$ cat src/rtl/country_road_car_detector_if.sv
// country_road_car_detector_if: sensor/signal inputs and queue status outputs of the country-road car detector
interface country_road_car_detector_if #(
    parameter int CNT_W = 4
) ();
    logic             SENSOR_RAW;
    logic [1:0]       CNTRY_SIG;
    logic             CAR_ON_CNTRY_RD;
    logic [CNT_W-1:0] CAR_COUNT;
    logic             OVERFLOW;
    modport master (output SENSOR_RAW, CNTRY_SIG, input CAR_ON_CNTRY_RD, CAR_COUNT, OVERFLOW);
    modport slave  (input SENSOR_RAW, CNTRY_SIG, output CAR_ON_CNTRY_RD, CAR_COUNT, OVERFLOW);
endinterface

$ cat src/rtl/country_road_car_detector.sv
// country_road_car_detector: debounced loop-sensor car queue that drives the country-road request
module country_road_car_detector #(
    parameter int DEBOUNCE_CYCLES = 4,
    parameter int CNT_W           = 4,
    parameter int MAX_CARS        = 15,
    parameter int DRAIN_CYCLES    = 3
) (
    input logic CLOCK,
    input logic CLEAR,
    country_road_car_detector_if.slave bus
);
    localparam int DBW = $clog2(DEBOUNCE_CYCLES + 1);
    localparam int DTW = $clog2(DRAIN_CYCLES + 1);
    localparam logic [1:0] GREEN = 2'd2;
    logic             r_s1, r_s2, r_db, r_db_q, r_ovf;
    logic [DBW-1:0]   r_dbc;
    logic [DTW-1:0]   r_dt;
    logic [CNT_W-1:0] r_cnt;
    logic             w_arr, w_drain, w_dep, w_full, w_db_done;
    logic [CNT_W-1:0] w_cnt_nxt;
    always_comb begin
        w_arr     = r_db & ~r_db_q;
        w_drain   = (bus.CNTRY_SIG == GREEN) && (r_cnt != '0);
        w_dep     = w_drain && (r_dt == DTW'(DRAIN_CYCLES - 1));
        w_full    = r_cnt == CNT_W'(MAX_CARS);
        w_db_done = r_dbc == DBW'(DEBOUNCE_CYCLES - 1);
        // an arrival and a departure on the same edge cancel
        w_cnt_nxt = (w_arr == w_dep) ? r_cnt :
                    w_dep            ? r_cnt - CNT_W'(1) :
                    w_full           ? r_cnt : r_cnt + CNT_W'(1);
    end
    always_ff @(posedge CLOCK or posedge CLEAR) begin
        if (CLEAR) begin
            r_s1   <= 1'b0;
            r_s2   <= 1'b0;
            r_db   <= 1'b0;
            r_db_q <= 1'b0;
            r_dbc  <= '0;
            r_dt   <= '0;
            r_cnt  <= '0;
            r_ovf  <= 1'b0;
        end else begin
            r_s1   <= bus.SENSOR_RAW;
            r_s2   <= r_s1;
            r_dbc  <= (r_s2 != r_db && !w_db_done) ? r_dbc + DBW'(1) : '0;
            r_db   <= (r_s2 != r_db && w_db_done) ? r_s2 : r_db;
            r_db_q <= r_db;
            r_dt   <= (w_drain && !w_dep) ? r_dt + DTW'(1) : '0;
            r_cnt  <= w_cnt_nxt;
            r_ovf  <= r_ovf | (w_arr & ~w_dep & w_full);
        end
    end
    assign bus.CAR_COUNT       = r_cnt;
    assign bus.CAR_ON_CNTRY_RD = r_cnt != '0;
    assign bus.OVERFLOW        = r_ovf;
endmodule
$ cat src/flat_wrapper.sv
// flat-port wrapper written by rule: the top's interface ports become plain ports
module country_road_car_detector_flat 
#(
    parameter int DEBOUNCE_CYCLES = 4,
    parameter int CNT_W           = 4,
    parameter int MAX_CARS        = 15,
    parameter int DRAIN_CYCLES    = 3
)
  (CLOCK, CLEAR, bus_SENSOR_RAW, bus_CNTRY_SIG, bus_CAR_ON_CNTRY_RD, bus_CAR_COUNT, bus_OVERFLOW);
  country_road_car_detector_if #(.CNT_W(CNT_W)) bus_i ();
  input logic CLOCK;
  input logic CLEAR;
  input wire logic [$bits(bus_i.SENSOR_RAW)-1:0] bus_SENSOR_RAW;
  input wire logic [$bits(bus_i.CNTRY_SIG)-1:0] bus_CNTRY_SIG;
  output wire logic [$bits(bus_i.CAR_ON_CNTRY_RD)-1:0] bus_CAR_ON_CNTRY_RD;
  output wire logic [$bits(bus_i.CAR_COUNT)-1:0] bus_CAR_COUNT;
  output wire logic [$bits(bus_i.OVERFLOW)-1:0] bus_OVERFLOW;
  assign bus_i.SENSOR_RAW = bus_SENSOR_RAW;
  assign bus_i.CNTRY_SIG = bus_CNTRY_SIG;
  assign bus_CAR_ON_CNTRY_RD = bus_i.CAR_ON_CNTRY_RD;
  assign bus_CAR_COUNT = bus_i.CAR_COUNT;
  assign bus_OVERFLOW = bus_i.OVERFLOW;
  country_road_car_detector #(.DEBOUNCE_CYCLES(DEBOUNCE_CYCLES), .CNT_W(CNT_W), .MAX_CARS(MAX_CARS), .DRAIN_CYCLES(DRAIN_CYCLES)) u_core (.CLOCK(CLOCK), .CLEAR(CLEAR), .bus(bus_i));
endmodule
$ cat config.mk
export PLATFORM = asap7
export DESIGN_NAME = country_road_car_detector_flat
export DESIGN_NICKNAME = d
export VERILOG_FILES = /design/src/rtl/country_road_car_detector_if.sv /design/src/rtl/country_road_car_detector.sv /design/src/flat_wrapper.sv
export SDC_FILE = /design/constraint.sdc
export NUM_CORES = 1
export LEC_CHECK = 0
export BUFFER_PORTS_ARGS = -buffer_cell BUFx3_ASAP7_75t_R
export CORE_MARGIN = 3
export CORE_UTILIZATION = 58
export CORNER = WC
export DETAILED_ROUTE_END_ITERATION = 12
export HOLD_SLACK_MARGIN = 10.0
export PLACE_DENSITY_LB_ADDON = 0.15
export SYNTH_ARGS = -nofsm -noshare
export SYNTH_HDL_FRONTEND = slang
export SYNTH_SLANG_ARGS = --single-unit
$ cat constraint.sdc
# times in ps, capacitances in fF
create_clock -name CLOCK -period 1070 [get_ports CLOCK]
set_input_delay 107 -clock CLOCK [delete_from_list [all_inputs] [get_ports CLOCK]]
set_output_delay 107 -clock CLOCK [all_outputs]
set_load 1 [all_outputs]
# Yosys cells after proc, flatten, opt, wreduce, memory -nomap -nowiden
# Cells that the tools add are included.
[word_totals]
reg_bits = 14
latchBits = 0
mem_bits_rw = 0
rom_bits = 0
in_bits = 5
output_inout_bits = 6
word_cells = 39
memories = 0
[op_classes]
add_sub_neg = 4
n_mul = 0
n_div = 0
magnitude_cmp = 0
eq_ne = 7
n_shift = 0
mux = 4
bitwise = 7
reduce_logical = 9
[ops]
columns = ["cell", "n"]
rows = [
  ["$mux W4", 2],
  ["$logic_and A1 B1 Y1", 5],
  ["$add A4 B1 Y4 const B", 1],
  ["$eq A2 B2 Y1 const B", 2],
  ["$eq A4 B4 Y1 const B", 1],
  ["$reduce_bool A4 Y1", 1],
  ["$sub A4 B1 Y4 const B", 1],
  ["$add A3 B1 Y3 const B", 1],
  ["$and A1 B1 Y1", 3],
  ["$eq A3 B2 Y1 const B", 1],
  ["$mux W3", 1],
  ["$not A1 Y1", 3],
  ["$add A2 B1 Y2 const B", 1],
  ["$logic_not A1 Y1", 2],
  ["$mux W2", 1],
  ["$ne A2 B1 Y1 const B", 1],
  ["$reduce_and A2 Y1", 1],
  ["$eq A1 B1 Y1", 1],
  ["$ne A1 B1 Y1", 1],
  ["$or A1 B1 Y1", 1],
]

# Depth between registers and ports, before layout
# Gate-level depths: netlist (run 1).
[depth]
ltp_word = 7
ltp_mapped = 7

# Worst setup path after synthesis (run 1)
# Ideal clock, no wire load.
[synth_timing]
path_type = "reg2reg"
startpoint = "register u_core.r_cnt[2] (netlist: u_core.bus.CAR_COUNT[2])"
endpoint = "register u_core.r_cnt[2] (netlist: u_core.bus.CAR_COUNT[2])"
t_arrival_ps = 418.8
required_ps = 1030.3
slack_ps = 611.4
path_stages_with_launch = 8
n_path_buf = 0
synth_period_minus_slack_ps = 458.6
path_cell_list = "DFFASRHQNx1 AND4x2 OR5x2 INVx1 FAx1 NOR2x1 AO32x1 XNOR2x1"
[synth_between]
elab_chain_cells = 6
[synth_lines]
columns = ["element", "line", "source"]
rows = [
  ["start: declaration", "country_road_car_detector.sv:18", "logic [CNT_W-1:0] r_cnt;"],
  ["start signal: assignment", "country_road_car_detector.sv:49", "r_cnt <= w_cnt_nxt;"],
  ["branches (longest 6 deep; another with $add A4 B1 Y4)", "n/a", ""],
]
# Parallel ways; which one is timed is not known. The select of a mux whose other input is x is not followed.
# A chain may end at the register's enable or synchronous reset.

# Worst setup path in the final report (run 1)
# Ends and elaborated chain as after synthesis.

==> results of run 1 <==
path summary, 6_finish.rpt:
kind / from / to / slack [ps] / depth (start not counted)
min in group asynchronous: CLEAR / u_core.r_s2$_DFF_PP0_ / 82 / 2
worst min register to register: u_core.r_s1$_DFF_PP0_ / u_core.r_s2$_DFF_PP0_ / 67 / 1
worst max-delay path: u_core.bus.CAR_COUNT[2]$_DFFE_PP0P_ / u_core.bus.CAR_COUNT[2]$_DFFE_PP0P_ / 591 / 7
worst min-delay path: bus_SENSOR_RAW / u_core.r_s1$_DFF_PP0_ / 41 / 1
max in group asynchronous: CLEAR / u_core.r_dbc[1]$_DFF_PP0_ / 947 / 2
worst max register to register: u_core.bus.CAR_COUNT[2]$_DFFE_PP0P_ / u_core.bus.CAR_COUNT[2]$_DFFE_PP0P_ / 591 / 7
sequential cells by signal, indices dropped and copies added (netlist names):
| register | flops |
|---|---|
| u_core.r_s2 | 1 |
| u_core.r_db | 1 |
| u_core.bus.CAR_COUNT | 4 |
| u_core.bus.OVERFLOW | 1 |
| u_core.r_s1 | 1 |
| u_core.r_dt | 2 |
| u_core.r_db_q | 1 |
| u_core.r_dbc | 3 |
kinds of logic after synthesis:
group / count (synthesis) / share of synthesized area
AOI/OAI and AO/OA: 9 / 0.102
adders and majority gates: 1 / 0.0213
buffers and inverters: 15 / 0.0729
and+or+nand+nor: 18 / 0.178
xor gates and xnor gates: 4 / 0.0684
DFF: 14 / 0.553
other: 1 / 0.00456
cell usage after synthesis (all sizes together), types with 2 or more instances:
cell	number	area, µm²
NOR2	5	0.437
AO21	2	0.175
AND2	2	0.175
XOR2	2	0.321
OAI21	2	0.233
AND4	4	0.437
XNOR2	2	0.335
OR3	3	0.262
AOI21	2	0.233
DFFASRHQN	14	5.31
INV	14	0.627
power by group:
part,switching (mW),internal (mW)
registers,0.00382,0.0160
clock network,0.00341,0.00225
logic,0.00853,0.0102
metrics by stage:
| stage | worst slack (ps) | instance area, µm² | hold WS (ps) |
|---|---|---|---|
| 6_report | 591 | 12.0 | 41.2 |
| 3_3_place_gp | 596 | 11.8 | 68.0 |
| 3_5_place_dp | 591 | 11.8 | 72.7 |
| 2_1_floorplan | 611 | 10.2 | 67.2 |
| 4_1_cts | 591 | 12.0 | 40.9 |
| 5_1_grt | 577 | 12.0 | 37.5 |
routing by layer:
| metal | up-vias | wire [µm] |
|---|---|---|
| M2 | 325 | 50 |
| M6 | 0 | 0 |
| M4 | 14 | 20 |
| M7 | - | 0 |
| M1 | 230 | - |
| M3 | 35 | 75 |
| M5 | 2 | 9 |
layout make-up:
| class | instances | area (µm²) | share of cell area |
|---|---|---|---|
| sequential | 14 | 5.31 | 0.442 |
| inverter | 14 | 0.627 | 0.0522 |
| tap | 28 | 0.816 | 0.0680 |
| timing repair buffer | 10 | 0.875 | 0.0729 |
| clock buffer | 3 | 0.219 | 0.0182 |
| multi-input combinational | 32 | 3.54 | 0.295 |
| tie | 14 | 0.612 | 0.0510 |
==> summary.md, run 1 <==
| Metric | Value |
|---|---|
| Share of cells above drive strength 1 | `0.287` |
| Largest net degree at the start of global routing | `15` |
| Pins Over Slew Limit | `0` |
| Final nets | `95` |
| First DRT Iteration DRCs | `7` |
| Cell Pwr Density | `between 3000 and 4000 mW/mm²` |
| Synthesized area | `~9.6 µm²` |
| # hold bufs at CTS | `0` |
| M2 Usage GRT | `0.0336` |
| Endpoints failing hold | `0` |
| First-pass GRT wire length | `254 µm` |
| M3 Use GR | `0.0385` |
| # Post-CTS Setup Buffers | `0` |
| Startpoint types | `flip-flop` |
| Max stage delay on crit path | `about 120 ps` |
| Skew-Pair Late Insertion Delay | `60 ps` |
| Buffers and inverters on the worst path | `1` |
| Part of the cycle the worst path needs | `0.448` |
| Post-synthesis sequential area ratio | `0.553` |
| Fmax | `2090 MHz` |
| WS Path Type | `flip-flop to flip-flop` |
| Vias in the first global route | `roughly 610` |
| Util after Layout | `0.794` |
| Slew HR | `0.448` |
| Vias per std cell | `about 5.3` |
| Status | `finished, final reports clean` |
| Clock Sinks | `14` |
| Post-Route WL | `~160 µm` |
| Max_cap viols | `0` |
| CTS tree | `built` |
| Main synth FF type | `DFFASRHQNx1` |
| Fin cells | `approximately 120` |
| Worst slew pin tran | `~180 ps` |
| Die W | `roughly 10 µm` |
| Post-DP HPWL | `132 µm` |
| Worst Path Max Fanout | `5` |
| Post-CTS Resized | `0` |
| Final setup TNS | `0 ps` |
| Top Family by Delay on Critical Path | `simple AND/OR/NAND/NOR gates` |
| Io pins | `11` |
| Synth cell types | `24` |
| Critical Path AT | `about 510 ps` |
| Critical-path cell list | `AND4x2 -> OR5x2 -> INVx1 -> FAx1 -> NOR2x1 -> AO32x1 -> XNOR2x1` |
| Antenna Cells | `0` |
| Final setup vio count | `0` |
| Gpl congestion | `between 0.5 and 0.6` |
| Pre-antenna DRT Iters | `2` |
| Minimum clock period | `roughly 480 ps` |
| Total gr overflow | `0` |
| #FFs+latches synth | `14` |
| Post-Syn Instances | `62` |
| Worst Path Required | `between 1000 and 1500 ps` |
| Core ar. | `between 15 and 20 µm²` |
| Post-synth ARST share | `1.00` |
| Root Buffer Master | `BUFx2` |
| CP Capture Type | `flip-flop` |
| Hold Crit Class | `primary input to flip-flop` |
| Slowest CP cell | `DFFASRHQNx1` |
| Reg clk slew, reported paths | `between 30 and 40 ps` |
| Num CTS Buffers | `3` |
| Drt drc | `0` |
| Antenna-violating nets left | `0` |
| Vias | `around 600` |
| P&R area growth vs syn | `25.1%` |
| Die area | `between 100 and 150 µm²` |
| Max Root-Sink Buffers | `2` |
| Commonest non-fill, non-tap cells in the layout | `DFFASRHQNx1 (14), TIEHIx1 (14), INVx1 (13), BUFx3 (10), NOR2x1 (5)` |
| M4 Use GR | `0.0180` |
| Yosys warns | `1` |
| Rows | `14` |
| Initial core utilization | `0.635` |
| Die height | `between 10 and 15 µm` |
| Unrepaired setup endpoints after global routing | `false` |
| Placed insts | `around 110` |
| Overall power | `44.3 µW` |
| CTS H-tree depth | `1` |
| Total Routing Usage GR | `0.0201` |
| Routed len/inst | `between 1 and 1.5 µm` |
| Grt peak-use layer | `M3` |
| Max rail drop VDD | `0.936 mV` |
| Final Skew | `between 4 and 5 ps` |
| Synthesized area per cell | `approximately 0.15 µm²` |
| Filler instances | `66` |
| Port Buf Inserts | `10` |
| Pleak | `roughly 100 nW` |
Power figures use the tool's default switching activity.
==> run 2, diff against run 1 <==
Settings changed: CORE_UTILIZATION 58 to 54.
Clock period 1070 ps to 460 ps, I/O delays scaled along.
==> run 2 against run 1 <==
  * Global-route usage grew 0.11 points
  * Non-clock buffer count grew 6
  * Core utilization grew 0.80 points
  * Cell count grew 6.1%
  * Total power grew to 2.5 times the previous value
  * Die area grew 2.9%
  * Critical endpoint unchanged
  * Largest power group is now combinational cells
==> summary.md, run 2 (same netlist as run 1, synthesis figures left out) <==
| Metric | Value |
|---|---|
| Status | `finished, final reports clean` |
| Pins Over Slew Limit | `0` |
| Critical-path cell list | `AND4x2 -> OR5x2 -> INVx1 -> FAx1 -> NOR2x1 -> AO32x1 -> XNOR2x1` |
| Final setup TNS | `0 ps` |
| Final setup vio count | `0` |
| CP Capture Point | `u_core.bus.CAR_COUNT[2]$_DFFE_PP0P_` |
| Critical Path AT | `475 ps` |
| Drt drc | `0` |
| Endpoints failing hold | `0` |
| First DRT Iteration DRCs | `6` |
| Placed insts | `116` |
| Pleak | `about 110 nW` |
| # Post-CTS Setup Buffers | `0` |
| Part of the cycle the worst path needs | `0.952` |
| Die W | `between 10 and 15 µm` |
| Largest net degree at the start of global routing | `15` |
| R2R Path End | `u_core.bus.CAR_COUNT[2]$_DFFE_PP0P_` |
| Num CTS Buffers | `3` |
| Fin area | `12.6 µm²` |
| Startpoint types | `flip-flop` |
| Slew HR | `0.453` |
| Max reg flops | `4` |
| CP startpoint | `u_core.bus.CAR_COUNT[0]$_DFFE_PP0P_` |
| Commonest non-fill, non-tap cells in the layout | `DFFASRHQNx1 (14), TIEHIx1 (14), INVx1 (13), BUFx3 (10), BUFx2 (9)` |
| Unrepaired setup endpoints after global routing | `false` |
| Fin cells | `between 100 and 150` |
| Hold Crit Class | `primary input to flip-flop` |
| Max stage delay on crit path | `112 ps` |
| Minimum clock period | `~440 ps` |
| Slowest CP cell | `DFFASRHQNx1` |
| R2R setup slack | `around 22 ps` |
| Clock Sinks | `14` |
| Worst slew pin tran | `175 ps` |
| Vias | `approximately 600` |
| Worst Path Max Fanout | `4` |
| Gpl congestion | `~0.55` |
| Fmax | `2280 MHz` |
| Io pins | `11` |
| Cell Pwr Density | `8860 mW/mm²` |
| R2R Path Start | `u_core.bus.CAR_COUNT[0]$_DFFE_PP0P_` |
| Max rail drop VDD | `2.72 mV` |
| PnR worst setup slack | `between 20 and 25 ps` |
| Post-Route WL | `around 160 µm` |
| Antenna Cells | `0` |
| CP Capture Type | `flip-flop` |
| Reg2reg path depth | `7` |
| Total Routing Usage GR | `0.0212` |
| Die height | `roughly 10 µm` |
| Max_cap viols | `0` |
| Vias in the first global route | `570` |
| First-pass GRT wire length | `around 270 µm` |
| P&R area growth vs syn | `31.5%` |
| Post-DP HPWL | `about 140 µm` |
| Antenna-violating nets left | `0` |
| Share of cells above drive strength 1 | `0.340` |
| Vias per std cell | `5.00` |
| Reg clk slew, reported paths | `38 ps` |
| Root Buffer Master | `BUFx2` |
| Post-Place Cell Area | `~12 µm²` |
| WS Path Type | `flip-flop to flip-flop` |
| Die area | `about 100 µm²` |
| CTS tree | `built` |
| Skew-Pair Late Insertion Delay | `between 60 and 70 ps` |
| Overall power | `between 100 and 150 µW` |
| Worst Path Required | `497 ps` |
| Rows | `14` |
| Routed len/inst | `between 1 and 1.5 µm` |
| Core ar. | `15.7 µm²` |
| CTS H-tree depth | `1` |
| Pre-antenna DRT Iters | `2` |
| Port Buf Inserts | `10` |
| Hold wc startpoint | `bus_CNTRY_SIG[0]` |
| Final Skew | `between 4 and 5 ps` |
| Final nets | `a little over 100` |
| Max Root-Sink Buffers | `2` |
| Total gr overflow | `0` |
| Initial core utilization | `0.610` |
| Pre-CTS setup slack | `roughly 22 ps` |
[run 2: changes by cell type in the layout (fill, tap and decap cells not counted), sizes merged]
cell,before,now
BUF,13,20
[run 2: worst min path at each step]
stage	endpoint	slack, ps	cells after the start
2_1_floorplan	u_core.r_s1$_DFF_PP0_	27	0
3_3_place_gp	u_core.r_s1$_DFF_PP0_	51	1
3_5_place_dp	u_core.r_s1$_DFF_PP0_	51	1
4_1_cts	u_core.r_dt[1]$_DFF_PP0_	14	3
5_1_grt	u_core.r_dt[1]$_DFF_PP0_	11	3
6_report	u_core.r_dt[0]$_DFF_PP0_	14	3
[run 2: stage by stage]
stage	hold slack [ps]	utilization
2_1_floorplan	27.1	-
5_1_grt	10.6	0.802
3_3_place_gp	50.8	0.768
6_report	14.5	0.802
4_1_cts	13.6	0.802
3_5_place_dp	50.8	0.768
[run 2: layer usage]
metal  track usage  vias to the layer above  routed length (µm)
M7               0                        -                   0
M6               0                        0                   0
M4          0.0217                        7                  31
M3          0.0334                       45                  68
M2          0.0433                      314                  57
M1               -                      244                   -
M5         0.00717                        0                   3
[run 2: power breakdown]
part           switching [mW]  total (mW)  internal, mW
registers             0.00681      0.0439        0.0371
clock network         0.00868      0.0196        0.0109
logic                  0.0226      0.0482        0.0255
[run 2: repair_timing]
action,4_1_cts,5_1_grt
endpoints found under the hold margin,1,0
gates resized for setup,0,0
hold buffers,2,0
[run 2: area by class of cell]
type                            count  area [µm²]
Clock buffer                        4       0.394
Fill cell                          70        3.11
Inverter                           14       0.627
Multi-Input combinational cell     32        3.54
Sequential cell                    14        5.31
Tap cell                           28       0.816
Tie cell                           14       0.612
Timing Repair Buffer               16        1.31
[run 2: worst max-delay path, delay by kind of cell, from the launching register on]
kind	cells	cell delay [ps]
AND/OR/NAND/NOR	3	151
flip-flops	1	112
AO/OA/AOI/OAI	1	44
adder cells (fa/ha/maj)	1	39
XOR/XNOR	1	35
buffers and inverters	1	32
==> run 3, diff against run 2 <==
Settings changed: CORE_UTILIZATION 54 to 50.
==> run 3 against run 2 <==
  * Combinational power hardly changed
  * Maximum frequency hardly changed
  * Critical path depth stayed put
  * Core utilization is 7.8 points lower
  * Design area is 0.46% higher
  * Non-clock buffer count stayed put
  * Sequential power hardly changed
  * Sequential cell count stayed put
  * Count of clock-buffer cells in the layout stayed put
  * Cell count is 1.6% higher
  * Worst setup slack worse by 0.11 ps
  * Clock skew hardly changed
==> summary.md, run 3 (same netlist as run 1, synthesis figures left out) <==
| Metric | Value |
|---|---|
| Pleak | `112 nW` |
| Max Root-Sink Buffers | `2` |
| CP Capture Type | `flip-flop` |
| Endpoints failing hold | `0` |
| Vias in the first global route | `about 630` |
| Unrepaired setup endpoints after global routing | `false` |
| P&R area growth vs syn | `32.1%` |
| Post-Place Cell Area | `12.1 µm²` |
| Final setup TNS | `0 ps` |
| Minimum clock period | `438 ps` |
| Post-CTS Resized | `0` |
| Die W | `~10 µm` |
| Clock Sinks | `14` |
| WS Path Type | `flip-flop to flip-flop` |
| Die height | `about 10 µm` |
| Final setup vio count | `0` |
| CTS tree | `built` |
| Post-DP HPWL | `134 µm` |
| Fmax | `2280 MHz` |
| Critical Path AT | `roughly 480 ps` |
| Fin area | `~13 µm²` |
| Largest net degree at the start of global routing | `15` |
| Vias | `roughly 600` |
| Antenna Cells | `0` |
| First DRT Iteration DRCs | `23` |
| Max rail drop VDD | `2.26 mV` |
| Routed len/inst | `between 1 and 1.5 µm` |
| Pre-antenna DRT Iters | `2` |
| Total Routing Usage GR | `0.0199` |
| Final nets | `101` |
| Worst slew pin tran | `approximately 180 ps` |
| CTS H-tree depth | `1` |
| Initial core utilization | `0.548` |
| Cell Pwr Density | `between 8000 and 9000 mW/mm²` |
| Commonest non-fill, non-tap cells in the layout | `DFFASRHQNx1 (14), TIEHIx1 (14), INVx1 (13), BUFx3 (10), BUFx2 (9)` |
| Drt drc | `0` |
| Status | `finished, final reports clean` |
| Root Buffer Master | `BUFx2` |
| Rows | `15` |
| Final Skew | `roughly 4.4 ps` |
| Antenna-violating nets left | `0` |
| Slew HR | `0.445` |
| Worst Path Max Fanout | `4` |
| Share of cells above drive strength 1 | `0.340` |
| First-pass GRT wire length | `approximately 280 µm` |
| Pins Over Slew Limit | `0` |
| Vias per std cell | `4.86` |
| Max_cap viols | `0` |
| Num CTS Buffers | `3` |
| Reg clk slew, reported paths | `approximately 40 ps` |
| Post-Route WL | `159 µm` |
| Core ar. | `around 17 µm²` |
| Io pins | `11` |
| Startpoint types | `flip-flop` |
| Die area | `108 µm²` |
| Max reg flops | `4` |
| Skew-Pair Late Insertion Delay | `around 62 ps` |
| Hold Crit Class | `primary input to flip-flop` |
| Total gr overflow | `0` |
| Part of the cycle the worst path needs | `0.952` |
| Worst Path Required | `between 400 and 500 ps` |
| Gpl congestion | `between 0.4 and 0.5` |
| Port Buf Inserts | `10` |
[run 3: metal layers]
metal  wire length [µm]  up-vias  track usage  part of all wire
M4                   28        5       0.0213              0.18
M5                    4        0      0.00630             0.025
M2                   54      327       0.0367              0.34
M3                   72       29       0.0346              0.45
M1                    -      242            -                 -
M7                    0        -            0                 0
M6                    0        0            0                 0
[run 3: final timing paths]
path | slack (ps) | to | cells after the start | from
max | 22 | u_core.bus.CAR_COUNT[2]$_DFFE_PP0P_ | 7 | u_core.bus.CAR_COUNT[0]$_DFFE_PP0P_
min | 14 | u_core.r_dt[1]$_DFF_PP0_ | 3 | bus_CNTRY_SIG[0]
max reg2reg | 22 | u_core.bus.CAR_COUNT[2]$_DFFE_PP0P_ | 7 | u_core.bus.CAR_COUNT[0]$_DFFE_PP0P_
min reg2reg | 66 | u_core.r_s2$_DFF_PP0_ | 1 | u_core.r_s1$_DFF_PP0_
max in group asynchronous | 401 | u_core.r_db_q$_DFF_PP0_ | 2 | CLEAR
min in group asynchronous | 17 | u_core.r_dt[0]$_DFF_PP0_ | 2 | CLEAR
[run 3: area by class of cell]
cell class | instances | area, µm²
Clock buffer | 4 | 0.394
Fill cell | 95 | 4.83
Inverter | 14 | 0.627
Multi-Input combinational cell | 32 | 3.54
Sequential cell | 14 | 5.31
Tap cell | 30 | 0.875
Tie cell | 14 | 0.612
Timing Repair Buffer | 16 | 1.31
[run 3: per-stage QoR]
step / std cells / total power, mW / utilization / setup slack [ps] / hold slack [ps]
floorplan: 75 / 0.0797 / - / 1.43 / 27.1
global placement: 118 / 0.0919 / 0.693 / 22.3 / 50.8
detailed placement: 118 / 0.0928 / 0.693 / 19.4 / 51.6
CTS: 124 / 0.112 / 0.724 / 19.0 / 12.3
global route: 124 / 0.117 / 0.724 / 0.839 / 12.3
finish: 124 / 0.112 / 0.724 / 22.2 / 13.5
[run 3: what timing repair did]
action	in CTS	in global routing
hold endpoints to repair	1	0
hold buffers	2	0
setup buffers	0	0
[run 3: worst max-delay path, cell delays in order, from the launching register on]
cell and delay, ps:
DFFASRHQNx1 112, AND4x2 40, OR5x2 88, INVx1 32, FAx1 41, NOR2x1 22, AO32x1 45, XNOR2x1 35
[run 3: report_power, final]
group          switching [mW]  total, mW  internal (mW)
Combinational          0.0223     0.0479         0.0255
Clock                 0.00909     0.0200         0.0109
Sequential            0.00677     0.0438         0.0370
